<file path="config.mk">
export PLATFORM = asap7
export DESIGN_NAME = tdr_echo_capture
export DESIGN_NICKNAME = d
export VERILOG_FILES = /design/src/rtl/tdr_echo_capture.sv
export SDC_FILE = /design/constraint.sdc
export NUM_CORES = 1
export LEC_CHECK = 0
export ABC_AREA = 1
export BUFFER_PORTS_ARGS = -buffer_cell BUFx2_ASAP7_75t_R
export CORE_ASPECT_RATIO = 1.1
export CORE_MARGIN = 2
export CORE_UTILIZATION = 61
export CORNER = WC
export DETAILED_ROUTE_END_ITERATION = 6
export PLACE_DENSITY_LB_ADDON = 0.08
export SLEW_MARGIN = 15
export SYNTH_ARGS = -nofsm -noshare
export SYNTH_HDL_FRONTEND = slang
export SYNTH_SLANG_ARGS = --single-unit
</file>
<file path="constraint.sdc">
# times in ps, capacitances in fF
create_clock -name clk -period 660 [get_ports clk]
set_clock_uncertainty 5 [all_clocks]
set_input_delay 99 -clock clk [delete_from_list [all_inputs] [get_ports clk]]
set_output_delay 99 -clock clk [all_outputs]
set_load 0.5 [all_outputs]
</file>
<file path="src/rtl/tdr_echo_capture.sv">
// TDR launch/capture: fires a pulse, samples wave_in for WIN cycles, reports arrival, echo delay and class.
// Optional sample buffer with read port when TDR_CAPTURE_DUMP_EN is defined.
module tdr_echo_capture #(
    parameter int PULSE_W = 1,
    parameter int WIN     = 48,
    localparam int IDX_W  = $clog2(WIN + 1)
) (
    input  logic             clk,
    input  logic             rst_n,
    input  logic             start,
    input  logic             wave_in,
    output logic             pulse_out,
    output logic             busy,
    output logic             done,
    output logic [IDX_W-1:0] arrival,
    output logic [IDX_W-1:0] echo_delay,
    output logic [1:0]       echo_type,
    output logic             timeout
`ifdef TDR_CAPTURE_DUMP_EN
    ,
    input  logic [IDX_W-1:0] dump_addr,
    output logic             dump_data
`endif
);

    // state  | meaning
    // IDLE   | waiting for start
    // LAUNCH | pulse_out high, sampling wave_in
    // LISTEN | pulse done, still sampling wave_in
    // REPORT | one-cycle done strobe, results just updated
    typedef enum logic [1:0] {IDLE, LAUNCH, LISTEN, REPORT} state_t;

    localparam logic [IDX_W-1:0] WIN_L   = IDX_W'(WIN);
    localparam logic [IDX_W-1:0] LAST    = IDX_W'(WIN - 1);
    localparam logic [IDX_W-1:0] PW_L    = IDX_W'(PULSE_W);
    localparam logic [IDX_W-1:0] PW_LAST = IDX_W'(PULSE_W - 1);

    state_t           state;
    logic [IDX_W-1:0] idx;
    logic [IDX_W-1:0] start1;
    logic [IDX_W-1:0] start2;
    logic [IDX_W-1:0] len1;
    logic [1:0]       runs;
    logic             prev_w;
    logic             in_run1;

    logic             run_start;
    logic [1:0]       runs_nx;
    logic [IDX_W-1:0] start1_nx;
    logic [IDX_W-1:0] start2_nx;
    logic [IDX_W-1:0] len1_nx;
    logic             in_run1_nx;

    // Run tracking including the current sample, so the last sample feeds classification directly.
    always_comb begin
        run_start  = wave_in && ((idx == '0) || !prev_w);
        runs_nx    = runs;
        start1_nx  = start1;
        start2_nx  = start2;
        len1_nx    = len1;
        in_run1_nx = in_run1;
        if (run_start) begin
            if (runs != 2'd3) runs_nx = runs + 2'd1;
            if (runs == 2'd0) begin
                start1_nx  = idx;
                len1_nx    = IDX_W'(1);
                in_run1_nx = 1'b1;
            end else if (runs == 2'd1) begin
                start2_nx = idx;
            end
        end else if (in_run1) begin
            if (wave_in) begin
                if (len1 != WIN_L) len1_nx = len1 + IDX_W'(1);
            end else begin
                in_run1_nx = 1'b0;
            end
        end
    end

    always_ff @(posedge clk or negedge rst_n) begin
        if (!rst_n) begin
            state      <= IDLE;
            idx        <= '0;
            start1     <= '0;
            start2     <= '0;
            len1       <= '0;
            runs       <= 2'd0;
            prev_w     <= 1'b0;
            in_run1    <= 1'b0;
            pulse_out  <= 1'b0;
            busy       <= 1'b0;
            done       <= 1'b0;
            arrival    <= '0;
            echo_delay <= '0;
            echo_type  <= 2'b00;
            timeout    <= 1'b0;
        end else begin
            done <= 1'b0;
            case (state)
                IDLE: begin
                    if (start) begin
                        state     <= LAUNCH;
                        pulse_out <= 1'b1;
                        busy      <= 1'b1;
                        idx       <= '0;
                        start1    <= '0;
                        start2    <= '0;
                        len1      <= '0;
                        runs      <= 2'd0;
                        prev_w    <= 1'b0;
                        in_run1   <= 1'b0;
                    end
                end
                LAUNCH, LISTEN: begin
                    prev_w  <= wave_in;
                    runs    <= runs_nx;
                    start1  <= start1_nx;
                    start2  <= start2_nx;
                    len1    <= len1_nx;
                    in_run1 <= in_run1_nx;
                    idx     <= idx + IDX_W'(1);
                    if (state == LAUNCH && idx == PW_LAST) begin
                        pulse_out <= 1'b0;
                        state     <= LISTEN;
                    end
                    if (idx == LAST) begin
                        state      <= REPORT;
                        pulse_out  <= 1'b0;
                        busy       <= 1'b0;
                        done       <= 1'b1;
                        timeout    <= (runs_nx == 2'd0);
                        arrival    <= (runs_nx == 2'd0) ? '0 : start1_nx;
                        echo_delay <= (runs_nx >= 2'd2) ? (start2_nx - start1_nx) : '0;
                        case (runs_nx)
                            2'd0:    echo_type <= 2'b00;
                            2'd1:    echo_type <= (len1_nx > PW_L) ? 2'b10 : 2'b00;
                            2'd2:    echo_type <= 2'b01;
                            default: echo_type <= 2'b11;
                        endcase
                    end
                end
                REPORT:  state <= IDLE;
                default: state <= IDLE;
            endcase
        end
    end

`ifdef TDR_CAPTURE_DUMP_EN
    logic [WIN-1:0] cap_buf;

    always_ff @(posedge clk or negedge rst_n) begin
        if (!rst_n) begin
            cap_buf <= '0;
        end else if (state == IDLE && start) begin
            cap_buf <= '0;
        end else if (state == LAUNCH || state == LISTEN) begin
            cap_buf[idx] <= wave_in;
        end
    end

    assign dump_data = (dump_addr < WIN_L) ? cap_buf[dump_addr] : 1'b0;
`endif

endmodule
</file>
# Yosys cells after proc, flatten, opt, wreduce, memory -nomap -nowiden
# Cells that the tools add are included.
dict set report op_classes {
  addsub 4
  reduce_logical 16
  n_lt_le_gt_ge 2
  eq_ne 13
  n_mux 42
}
# cell n
set op_table {}
lappend op_table {{two-way mux 6 bit} 13}
lappend op_table {{one-hot mux 6 bit (2 select lines)} 4}
lappend op_table {{two-way mux 2 bit} 7}
lappend op_table {{adder 6 x 1 -> 6 bit, second input constant} 2}
lappend op_table {{one-hot mux 2 bit (3 select lines)} 2}
lappend op_table {{two-way mux 1 bit} 11}
lappend op_table {{AND reduction 3 bit} 3}
lappend op_table {{one-hot mux 1 bit (2 select lines)} 4}
lappend op_table {{equality test 2 x 1 -> 1 bit, second input constant} 3}
lappend op_table {{equality test 2 bit, second input constant} 3}
lappend op_table {{equality test 6 bit, second input constant} 1}
lappend op_table {{> comparator 6 x 1 -> 1 bit, second input constant} 1}
lappend op_table {{zero test 2 bit} 3}
lappend op_table {{zero test 6 bit} 1}
lappend op_table {{inequality test 2 bit, second input constant} 3}
lappend op_table {{inequality test 3 bit, second input constant} 2}
lappend op_table {{inequality test 6 bit, second input constant} 1}
lappend op_table {{AND reduction 2 bit} 3}
lappend op_table {{subtractor 6 bit} 1}
lappend op_table {{one-hot mux 2 bit (2 select lines)} 1}
lappend op_table {{adder 2 x 1 -> 2 bit, second input constant} 1}
lappend op_table {{greater-or-equal comparator 2 bit, second input constant} 1}
lappend op_table {{logical AND 1 bit} 2}
lappend op_table {{nonzero test 2 bit} 1}
lappend op_table {{3 further kinds} 3}
dict set report totals {
  in_bits 4
  register_bits 48
  output_inout_bits 18
  word_cells 92
}

# Longest topological paths before layout
# Gate-level depths: netlist of the first run.
dict set report depth {
  word_depth 8
  depth_mapped 12
  mapped_depth_nobuf 12
}

# Least setup slack after synthesis of the first run
# OpenSTA, ideal clock, no wires.
dict set report synth_path {
  path_kind {flip-flop to flip-flop}
  startpoint {reg idx[0]}
  endpoint {reg echo_delay[4]}
  stages_incl_launch_ff 13
  setup_ps 36.5
  slack_ps 63.6
  required_time_ps 618.5
  t_arrival_ps 554.9
  synth_period_minus_slack_ps 596.4
  path_buffers 0
  cell_sequence {DFFASRHQNx1 -> NAND2x2 -> NOR2x1 -> AOI21x1 -> INVx1 -> AOI21x1 -> NOR2x1 -> NAND2x2 -> FAx1 -> OR3x1 -> AOI21x1 -> OAI21x1 -> OAI21x1}
}
dict set report synth_via {
  elab_chain_len 6
  word_cells_on_any_way 14
  classes_between {1 x add/sub; 1 x order compare; 1 x eq/ne; 7 x mux; 4 x reduce/logical}
}
# item line_no
set synth_lines {}
lappend synth_lines {{from (decl)} 39} ;# logic [IDX_W-1:0] idx;
lappend synth_lines {{from (signal assigned)} 121} ;# idx <= idx + IDX_W'(1);
lappend synth_lines {{zero test 6 bit} 56} ;# run_start = wave_in && ((idx == '0) || !prev_w);
lappend synth_lines {{logical OR 1 bit} 56}
lappend synth_lines {{logical AND 1 bit} 56}
lappend synth_lines {{two-way mux 6 bit / two-way mux 2 bit (equally long branches)} 62} ;# if (run_start) begin
lappend synth_lines {{subtractor 6 bit / greater-or-equal comparator 2 bit (equally long branches)} 133} ;# echo_delay <= (runs_nx >= 2'd2) ? (start2_nx - start1_nx) : '0;
lappend synth_lines {{two-way mux 6 bit} 133}
lappend synth_lines {{to (signal assigned)} 133}
lappend synth_lines {{to (decl)} 16} ;# output logic [IDX_W-1:0] echo_delay,
# Several ways; a longest one is shown, not always the timed one.
# A chain may end at the register's enable or synchronous reset.

# Worst setup path in the final report of the first run
dict set report layout_path {
  startpoint {reg idx[1]}
  endpoint {reg echo_delay[4]}
}
# Same word-level chain as after synthesis.

==> results of run 1 <==
area by class of cell:
class	count	area, um^2
tap	62	1.81
clock inverter	2	0.160
multi-input combinational	189	20.4
clock buffer	6	0.569
inverter	67	2.93
tie	48	2.10
fill	362	17.8
timing repair buffer	28	2.04
sequential	48	18.2
power groups by stage:
stage,Combinational (mW),Sequential [mW],Clock [mW]
2_1_floorplan,0.169,0.0814,0
3_3_place_gp,0.189,0.0819,0
3_5_place_dp,0.191,0.0819,0
4_1_cts,0.192,0.0804,0.0345
5_1_grt,0.203,0.0813,0.0371
6_report,0.193,0.0806,0.0344
worst paths after layout:
path                       slack, ps       endpoint          from
max reg2reg                       42  echo_delay[4]        idx[1]
max in group asynchronous        459     arrival[5]         rst_n
max                               42  echo_delay[4]        idx[1]
min in group clk                  70       state[0]         start
min                               20        len1[4]         rst_n
min reg2reg                       78   echo_type[1]  echo_type[1]
critical path, stage by stage (launching register included):
cell,delay [ps]
DFFASRHQNx1,132
NAND2x2,38
NOR3x1,30
OAI21x1,80
BUFx2,85
OAI21x1,28
OAI21x1,27
INVx1,31
NAND2x1,29
AND2x2,39
AOI21x1,18
AND2x2,34
OAI21x1,17
metal layers:
layer | track usage [%] | vias up
M7 | 0 | -
M6 | 0 | 0
M5 | 1.03 | 0
M4 | 1.71 | 16
M3 | 13.4 | 187
M2 | 15.6 | 1653
M1 | - | 1123
metrics by stage:
stage | hold WS [ps] | area [um^2] | utilization (%)
2_1_floorplan | 65.8 | 44.5 | -
3_3_place_gp | 77.1 | 47.5 | 71.9
3_5_place_dp | 79.2 | 47.5 | 71.9
4_1_cts | 22.6 | 48.2 | 73.0
5_1_grt | 19.6 | 48.2 | 73.0
6_report | 20.4 | 48.2 | 73.0
logic make-up (layout without fill, tap and decap cells):
| kind of cell | Yosys count | after routing |
|---|---|---|
| AOI/OAI and AO/OA | 99 | 99 |
| xor gates and xnor gates | 7 | 7 |
| adders and majority gates | 1 | 1 |
| buffers and inverters | 79 | 103 |
| DFF | 48 | 48 |
| other | 1 | 48 |
| and+or+nand+nor | 82 | 82 |
cell usage after synthesis:
cell type / instances
INVx1: 67
DFFASRHQNx1: 48
OAI21x1: 26
NAND2x1: 25
NOR2x1: 24
AO22x1: 19
AO21x1: 17
OA21x2: 13
AND3x1: 11
BUFx2: 11
AND2x2: 9
AOI21x1: 9
OAI22x1: 8
AO32x1: 6
XOR2x2: 4
NAND2x2: 3
OR3x1: 3
XNOR2x2: 3
NOR3x1: 2
OR4x1: 2
AND2x4: 1
AO221x1: 1
BUFx3: 1
FAx1: 1
NOR2x2: 1
OR5x1: 1
TIEHIx1: 1
flip-flops by register name, summed over array words and instances (netlist names), 2 cells and up:
name / flops
arrival: 6
echo_delay: 6
echo_type: 2
idx: 6
len1: 6
runs: 2
start1: 6
start2: 6
state: 2
==> results_dict.tcl, run 1 <==
set metrics [dict create \
    clk_path_buf_depth 2 \
    cts_hold_buf 0 \
    dp_hpwl_um 624 \
    tightestPinTransition_ps 167 \
    clock_sinks 48 \
    syn-mean-instance-area_um2 0.134 \
    area_growth_pct 13.5 \
    layout_commonest_cell "INVx1" \
    gp_congestion 0.576 \
    synth_xor_area_share_pct 2.64 \
    drv_slew 0 \
    cts_buffers 5 \
    start_util_pct 64.3 \
    yosys_warnings 1 \
    critPathKind "reg2reg" \
    grt_max_degree 26 \
    synthSimpleGateAreaFrac_pct 18.1 \
    synth_top_area_cell "DFFASRHQNx1" \
    tns_ps 0 \
    synth_cell_type_count 27 \
    worst_ep_required_time_ps 715 \
    max-vdd-ir-drop_mv 1.73 \
    synth_top_area_share_pct 42.9 \
    final_cells 450 \
    maxUsedRoutingLayer "M5" \
    postCtsSetupBuffers 0 \
    intPower_mw 0.155 \
    slew_headroom_pct 47.8 \
    portBuffers 21 \
    rsz0062_at_grt "false" \
    die_h_um 12.7 \
    combinationalPowerShare_pct 62.7 \
    synth-compound-area-share_pct 26.9 \
    clk_latency_ps 88 \
    post-route-period-util_pct 93.7 \
    drtAntennaViolNets 0 \
    setup_viol 0 \
    dr.pass1.iters 2 \
    drive_above_1_share_pct 18.0 \
    row_count 31 \
    crit_fanout 10 \
    p_clk_share_pct 11.2 \
    routed-wl-m3_um 419 \
    finalHoldViolCount 0 \
    die_w_um 12.0 \
    htreeDepth 2 \
    grt_pass1_wl_um 1300 \
    p_per_area_nw_per_um2 6390 \
    grtUsageTotal_pct 6.56 \
    timing.max_cap.violations 0 \
    clock.fmax_mhz 1620 \
    p_sw_share_pct 49.4 \
    grt_pass1_vias 2622 \
    outcome "finished, final reports clean" \
    layout_min_cycle_time_ps 618 \
    wl_per_cell_um 1.79 \
    p_switching_mw 0.152 \
    total_power_mw 0.308 \
    drt_iter0_drc 93 \
    netlist_top_cells_area "DFFASRHQNx1 43%, OAI21x1 7.1%, INVx1 6.9%" \
    synth_comb_area_leader "compound AO/OA/AOI/OAI gates" \
    cts_tree "done" \
    ys_seq_elements 48 \
    seq_area_frac_synth_pct 42.9 \
    ctsResizeCount 0 \
    wl_m2_um 287 \
    nets 392 \
    vias_per_cell 6.62 \
    clk_pin_slew_ps 68 \
    synth_adder_area_share_pct 0.481 \
    synth_cells 317 \
    cp-end-kind "flip-flop" \
    vias 2979 \
    grt_remaining_overflow 0 \
    dieArea_um2 152 \
    core_um2 66.0 \
    hold_path_class "in2async" \
    seq_power_share_pct 26.2 \
    p_leak_nw 453 \
    place_worst_setup_slack_ps 52.0 \
    dp_cells 442 \
    drt_wl_total_um 805 \
    drc_errors 0 \
    syn_area_um2 42.5 \
    cts_root_buf "BUFx2" \
    diodes 0 \
    layout_common_cells "67 x INVx1, 48 x DFFASRHQNx1, 48 x TIEHIx1, 33 x BUFx2, 26 x OAI21x1" \
    setup_slack_ps 41.6 \
    r2r_cells 12 \
    worstPathArrival_ps 673 \
    crit_path_start_kind "flip-flop" \
    dr_wl_m4_um 86 \
    io_pins 22 \
]
Note: power is estimated with default switching activity, not from simulation.
==> run 2, diff against run 1 <==
--- a/config.mk
+++ b/config.mk
@@ -5,15 +5,14 @@
 export SDC_FILE = /design/constraint.sdc
 export NUM_CORES = 1
 export LEC_CHECK = 0
-export ABC_AREA = 1
+export ABC_AREA = 0
 export BUFFER_PORTS_ARGS = -buffer_cell BUFx2_ASAP7_75t_R
 export CORE_ASPECT_RATIO = 1.1
 export CORE_MARGIN = 2
-export CORE_UTILIZATION = 61
+export CORE_UTILIZATION = 30
 export CORNER = WC
 export DETAILED_ROUTE_END_ITERATION = 6
 export PLACE_DENSITY_LB_ADDON = 0.08
-export SLEW_MARGIN = 15
 export SYNTH_ARGS = -nofsm -noshare
 export SYNTH_HDL_FRONTEND = slang
 export SYNTH_SLANG_ARGS = --single-unit
==> run 2 against run 1 <==
Utilization is 38 points lower. Synthesized cell count is 7.6% lower. Cell count stayed put. Maximum frequency is 4.0% higher. Area after synthesis is 0.76% lower. Routed wire length is 13% higher. Total power is 25% higher. Largest power group unchanged. Highest routed layer unchanged.
==> results_dict.tcl, run 2 <==
set metrics [dict create \
    ys_seq_elements 48 \
    ctsResizeCount 0 \
    grt_pass1_wl_um 1450 \
    synthArstFlopShare_pct 100 \
    fillers 700 \
    outcome "finished, final reports clean" \
    drive_above_1_share_pct 26.9 \
    setup_viol 0 \
    vias_per_cell 6.27 \
    nets 364 \
    synth_most_common_cell "DFFASRHQNx1" \
    synth_top_area_share_pct 43.2 \
    gp_congestion 0.521 \
    netlist_top_cells_area "DFFASRHQNx1 43%, AO21x1 5.8%, OAI22x1 5.5%" \
    hold_path_class "in2async" \
    cts_tree "done" \
    rsz0062_at_grt "false" \
    seq_area_frac_synth_pct 43.2 \
    cp-end-kind "flip-flop" \
    grt_remaining_overflow 0 \
    tns_ps 0 \
    critPathSlowestCell "DFFASRHQNx1" \
    r2r_slack_ps 65 \
    ys_top_cells_by_count "48 x DFFASRHQNx1, 38 x INVx1, 28 x AO21x1" \
    drt_iter0_drc 89 \
    grt_max_degree 29 \
    clock_sinks 48 \
    htreeDepth 2 \
    timing.max_cap.violations 0 \
    finalHoldViolCount 0 \
    cts_buffers 5 \
    r2r-end "echo_delay[4]" \
    dr.pass1.iters 4 \
    critPathKind "reg2reg" \
    max_stage_delay_ps 130 \
    tightestPinTransition_ps 207 \
    clock.fmax_mhz 1680 \
    drc_errors 0 \
    clk_pin_slew_ps 46 \
    die_h_um 16.4 \
    syn_area_um2 42.1 \
    io_pins 22 \
    p_per_area_nw_per_um2 7920 \
    diodes 0 \
    cts_root_buf "BUFx4" \
    p_leak_nw 450 \
    ff_latch_area_um2 18.2 \
    clk_path_buf_depth 2 \
    clk_latency_ps 88 \
    cp_common_cell "MAJx2" \
    postCtsSetupBuffers 0 \
    post-route-period-util_pct 90.1 \
    worstPathArrival_ps 648 \
    drt_wl_total_um 911 \
    max-vdd-ir-drop_mv 2.85 \
    layout_common_cells "48 x DFFASRHQNx1, 48 x TIEHIx1, 38 x INVx1, 32 x BUFx2, 28 x AO21x1" \
    dp_hpwl_um 679 \
    grt_pass1_vias 2655 \
    path_cells "AND3x1, AO21x2, AO21x1, AO221x1, FAx1, MAJx2, MAJx2, XNOR2x1, AO22x2" \
    reg2reg_from "idx[3]" \
    die_w_um 15.3 \
    synth_top_area_cell "DFFASRHQNx1" \
    core_um2 136 \
    cts_hold_buf 0 \
    r2r_cells 9 \
    synth-main-ff-cell "DFFASRHQNx1" \
    worst_ep_required_time_ps 713 \
    yosys_warnings 1 \
    dieArea_um2 251 \
    drv_slew 0 \
    synth_cells 293 \
    synth_cell_type_count 39 \
    syn-mean-instance-area_um2 0.144 \
    drtAntennaViolNets 0 \
    layout_min_cycle_time_ps 595 \
    start_util_pct 30.9 \
    wl_per_cell_um 2.02 \
    vias 2822 \
    area_growth_pct 14.9 \
    portBuffers 21 \
    multiInputGateArea_um2 20.5 \
    crit_path_start_kind "flip-flop" \
    slew_headroom_pct 35.2 \
    grtUsageTotal_pct 4.63 \
    row_count 45 \
    crit_fanout 12 \
    total_power_mw 0.383 \
]
run 2: layer usage:
layer	vias to the layer above	routed length, um	track usage (%)	part of all wire, %
M5	0	19	1.09	2.1
M3	68	456	9.47	50
M1	1087	-	-	-
M4	17	45	1.52	4.9
M6	0	0	0	0
M2	1650	389	10.4	43
M7	-	0	0	0
run 2: final cells by class:
| cell class | instances | area share [%] |
|---|---|---|
| Tie cell | 48 | 4.33 |
| Tap cell | 90 | 5.42 |
| Inverter | 39 | 3.55 |
| Timing Repair Buffer | 32 | 4.82 |
| Clock inverter | 3 | 0.963 |
| Multi-Input combinational cell | 185 | 42.3 |
| Sequential cell | 48 | 37.6 |
| Clock buffer | 5 | 1.05 |
run 2: worst max-delay path by stage:
| stage | slack, ps | start | cells past startpoint | end |
|---|---|---|---|---|
| after floorplan | 72 | idx[1] | 11 | echo_delay[4] |
| after global placement | 65 | wave_in | 10 | echo_delay[5] |
| after detailed placement | 56 | wave_in | 10 | echo_delay[5] |
| after CTS | 62 | idx[3] | 9 | echo_delay[4] |
| after global routing | 40 | idx[3] | 9 | echo_delay[4] |
| final | 65 | idx[3] | 9 | echo_delay[4] |
run 2: kinds of logic (layout without fill, tap and decap cells):
| family | Yosys count | after routing | share of synthesized area, % |
|---|---|---|---|
| xor gates and xnor gates | 11 | 11 | 4.26 |
| and+or+nand+nor | 68 | 68 | 15.0 |
| buffers and inverters | 59 | 79 | 8.10 |
| other | 1 | 48 | 0.104 |
| adders and majority gates | 5 | 5 | 1.73 |
| DFF | 48 | 48 | 43.2 |
| AOI/OAI and AO/OA | 101 | 101 | 27.6 |
run 2: critical path: cells and delay by family (launching register included):
| family | cells | cell delay [ps] |
|---|---|---|
| AOI/OAI and AO/OA | 4 | 214 |
| xor gates and xnor gates | 1 | 31 |
| adders and majority gates | 3 | 141 |
| DFF | 1 | 130 |
| and+or+nand+nor | 1 | 44 |
run 2: power breakdown:
part,switching [mW],internal [mW]
Clock,0.0243,0.0128
Combinational,0.117,0.110
Sequential,0.0212,0.0971
run 2: per-stage QoR:
step | cell area (um^2) | hold WS (ps) | setup WS [ps] | instances | utilization (%)
floorplan | 44.2 | 65.8 | 71.8 | 340 | -
global placement | 47.5 | 79.1 | 64.8 | 442 | 34.8
detailed placement | 47.5 | 79.2 | 56.0 | 442 | 34.8
CTS | 48.4 | 38.6 | 62.0 | 450 | 35.5
global route | 48.4 | 38.3 | 39.9 | 450 | 35.5
finish | 48.4 | 33.6 | 65.2 | 450 | 35.5
==> run 3, diff against run 2 <==
==> constraint.sdc (replaced) <==
# times in ps, capacitances in fF
create_clock -name clk -period 700 [get_ports clk]
set_clock_uncertainty 5 [all_clocks]
set_input_delay 105 -clock clk [delete_from_list [all_inputs] [get_ports clk]]
set_output_delay 105 -clock clk [all_outputs]
set_load 0.5 [all_outputs]
==> run 3 against run 2 <==
Worst setup slack improved by 36 ps. Critical endpoint unchanged. Largest cell class unchanged. Register-to-register slack improved by 36 ps. Highest routed layer unchanged. Routed wire length increased by 1.6%. Clock-buffer cell count increased by 1. Non-clock buffer count decreased by 1. Combinational power decreased by 6%.
==> results_dict.tcl, run 3 (synthesis results as in run 2) <==
set metrics [dict create \
    wl_m2_um 380 \
    postCtsSetupBuffers 0 \
    drt_wl_total_um 926 \
    p_leak_nw 451 \
    die_w_um 15.3 \
    layout_min_cycle_time_ps 598 \
    tightestPinTransition_ps 199 \
    vias 2855 \
    crit_fanout 13 \
    stdcell_area_um2 48.3 \
    ctsResizeCount 0 \
    placedInstanceArea_um2 47.4 \
    cts_tree "done" \
    routed-wl-m3_um 476 \
    max-vdd-ir-drop_mv 2.64 \
    die_h_um 16.4 \
    layout_common_cells "48 x DFFASRHQNx1, 48 x TIEHIx1, 38 x INVx1, 31 x BUFx2, 28 x AO21x1" \
    cts_buffers 5 \
    nets 363 \
    clock_sinks 48 \
    finalHoldViolCount 0 \
    clk_pin_slew_ps 43 \
    core_um2 136 \
    p_per_area_nw_per_um2 7550 \
    cts_hold_buf 0 \
    post-route-period-util_pct 85.5 \
    dr_wl_m4_um 51 \
    dp_hpwl_um 673 \
    grtUsageTotal_pct 4.58 \
    postLayoutCoreUtil_pct 35.4 \
    start_util_pct 30.9 \
    reg2reg_from "idx[3]" \
    critPathKind "reg2reg" \
    drv_slew 0 \
    gp_congestion 0.525 \
    diodes 0 \
    hold_path_class "in2async" \
    dp_cells 441 \
    grt_max_degree 30 \
    slew_headroom_pct 37.8 \
    drc_errors 0 \
    rsz0062_at_grt "false" \
    clock.fmax_mhz 1670 \
    dieArea_um2 251 \
    worstSetupStartpoint "idx[3]" \
    place_worst_setup_slack_ps 89.2 \
    setup_viol 0 \
    row_count 45 \
    dr.pass1.iters 4 \
    io_pins 22 \
    worstPathArrival_ps 653 \
    grt_pass1_vias 2673 \
    r2r_cells 9 \
    outcome "finished, final reports clean" \
    area_growth_pct 14.5 \
    tns_ps 0 \
    wl_per_cell_um 2.06 \
    cp-end-kind "flip-flop" \
    final_cells 449 \
    worst_ep_required_time_ps 754 \
    drive_above_1_share_pct 26.7 \
    drt_iter0_drc 86 \
    drtAntennaViolNets 0 \
    timing.max_cap.violations 0 \
    clk_path_buf_depth 2 \
    grt_remaining_overflow 0 \
    portBuffers 21 \
    htreeDepth 2 \
    cts_root_buf "BUFx4" \
    setup_slack_ps 102 \
    vias_per_cell 6.36 \
    crit_path_start_kind "flip-flop" \
    grt_pass1_wl_um 1430 \
    clk_latency_ps 87 \
]
run 3: cell count changes in the layout (fill, tap and decap cells not counted), sizes merged:
| cell | previous run | this run |
|---|---|---|
| CKINVDC | 1 | 0 |
run 3: layer usage:
metal  up-vias  part of all wire, %  track usage (%)
M4          15                  5.5             1.51
M7           -                    0                0
M1        1086                    -                -
M6           0                    0                0
M2        1673                   41             9.89
M5           0                  1.8             1.01
M3          81                   51             9.70
run 3: worst paths after layout:
| path | endpoint | slack (ps) |
|---|---|---|
| setup reg to reg | echo_delay[4] | 102 |
| max in group asynchronous | arrival[2] | 486 |
| hold reg to reg | echo_delay[0] | 77 |
| hold / removal | idx[0] | 29 |
| setup / recovery | echo_delay[4] | 102 |
| min in group clk | prev_w | 60 |
run 3: report_power, final:
group / switching, mW / total, mW / internal (mW)
Combinational: 0.110 / 0.214 / 0.103
Clock: 0.0221 / 0.0381 / 0.0159
Sequential: 0.0207 / 0.112 / 0.0916
Total: 0.153 / 0.364 / 0.211
run 3: area by class of cell:
cell class	count	area, um^2
Clock inverter	2	0.160
Tap cell	90	2.62
Fill cell	705	88.2
Inverter	39	1.72
Timing Repair Buffer	31	2.26
Tie cell	48	2.10
Multi-Input combinational cell	185	20.5
Sequential cell	48	18.2
Clock buffer	6	0.714
run 3: stage by stage:
stage	hold slack [ps]	power, mW
floorplan	71.8	0.307
global placement	78.3	0.331
detailed placement	78.7	0.331
CTS	29.3	0.369
global route	29.6	0.383
finish	29.1	0.364
run 3: worst max-delay path: stages (launching register included):
cell	delay (ps)
DFFASRHQNx1	124
AND3x1	59
AO21x2	69
NAND2x1	39
AO221x1	66
FAx1	52
MAJx2	52
MAJx2	37
XNOR2x1	32
AO22x2	34
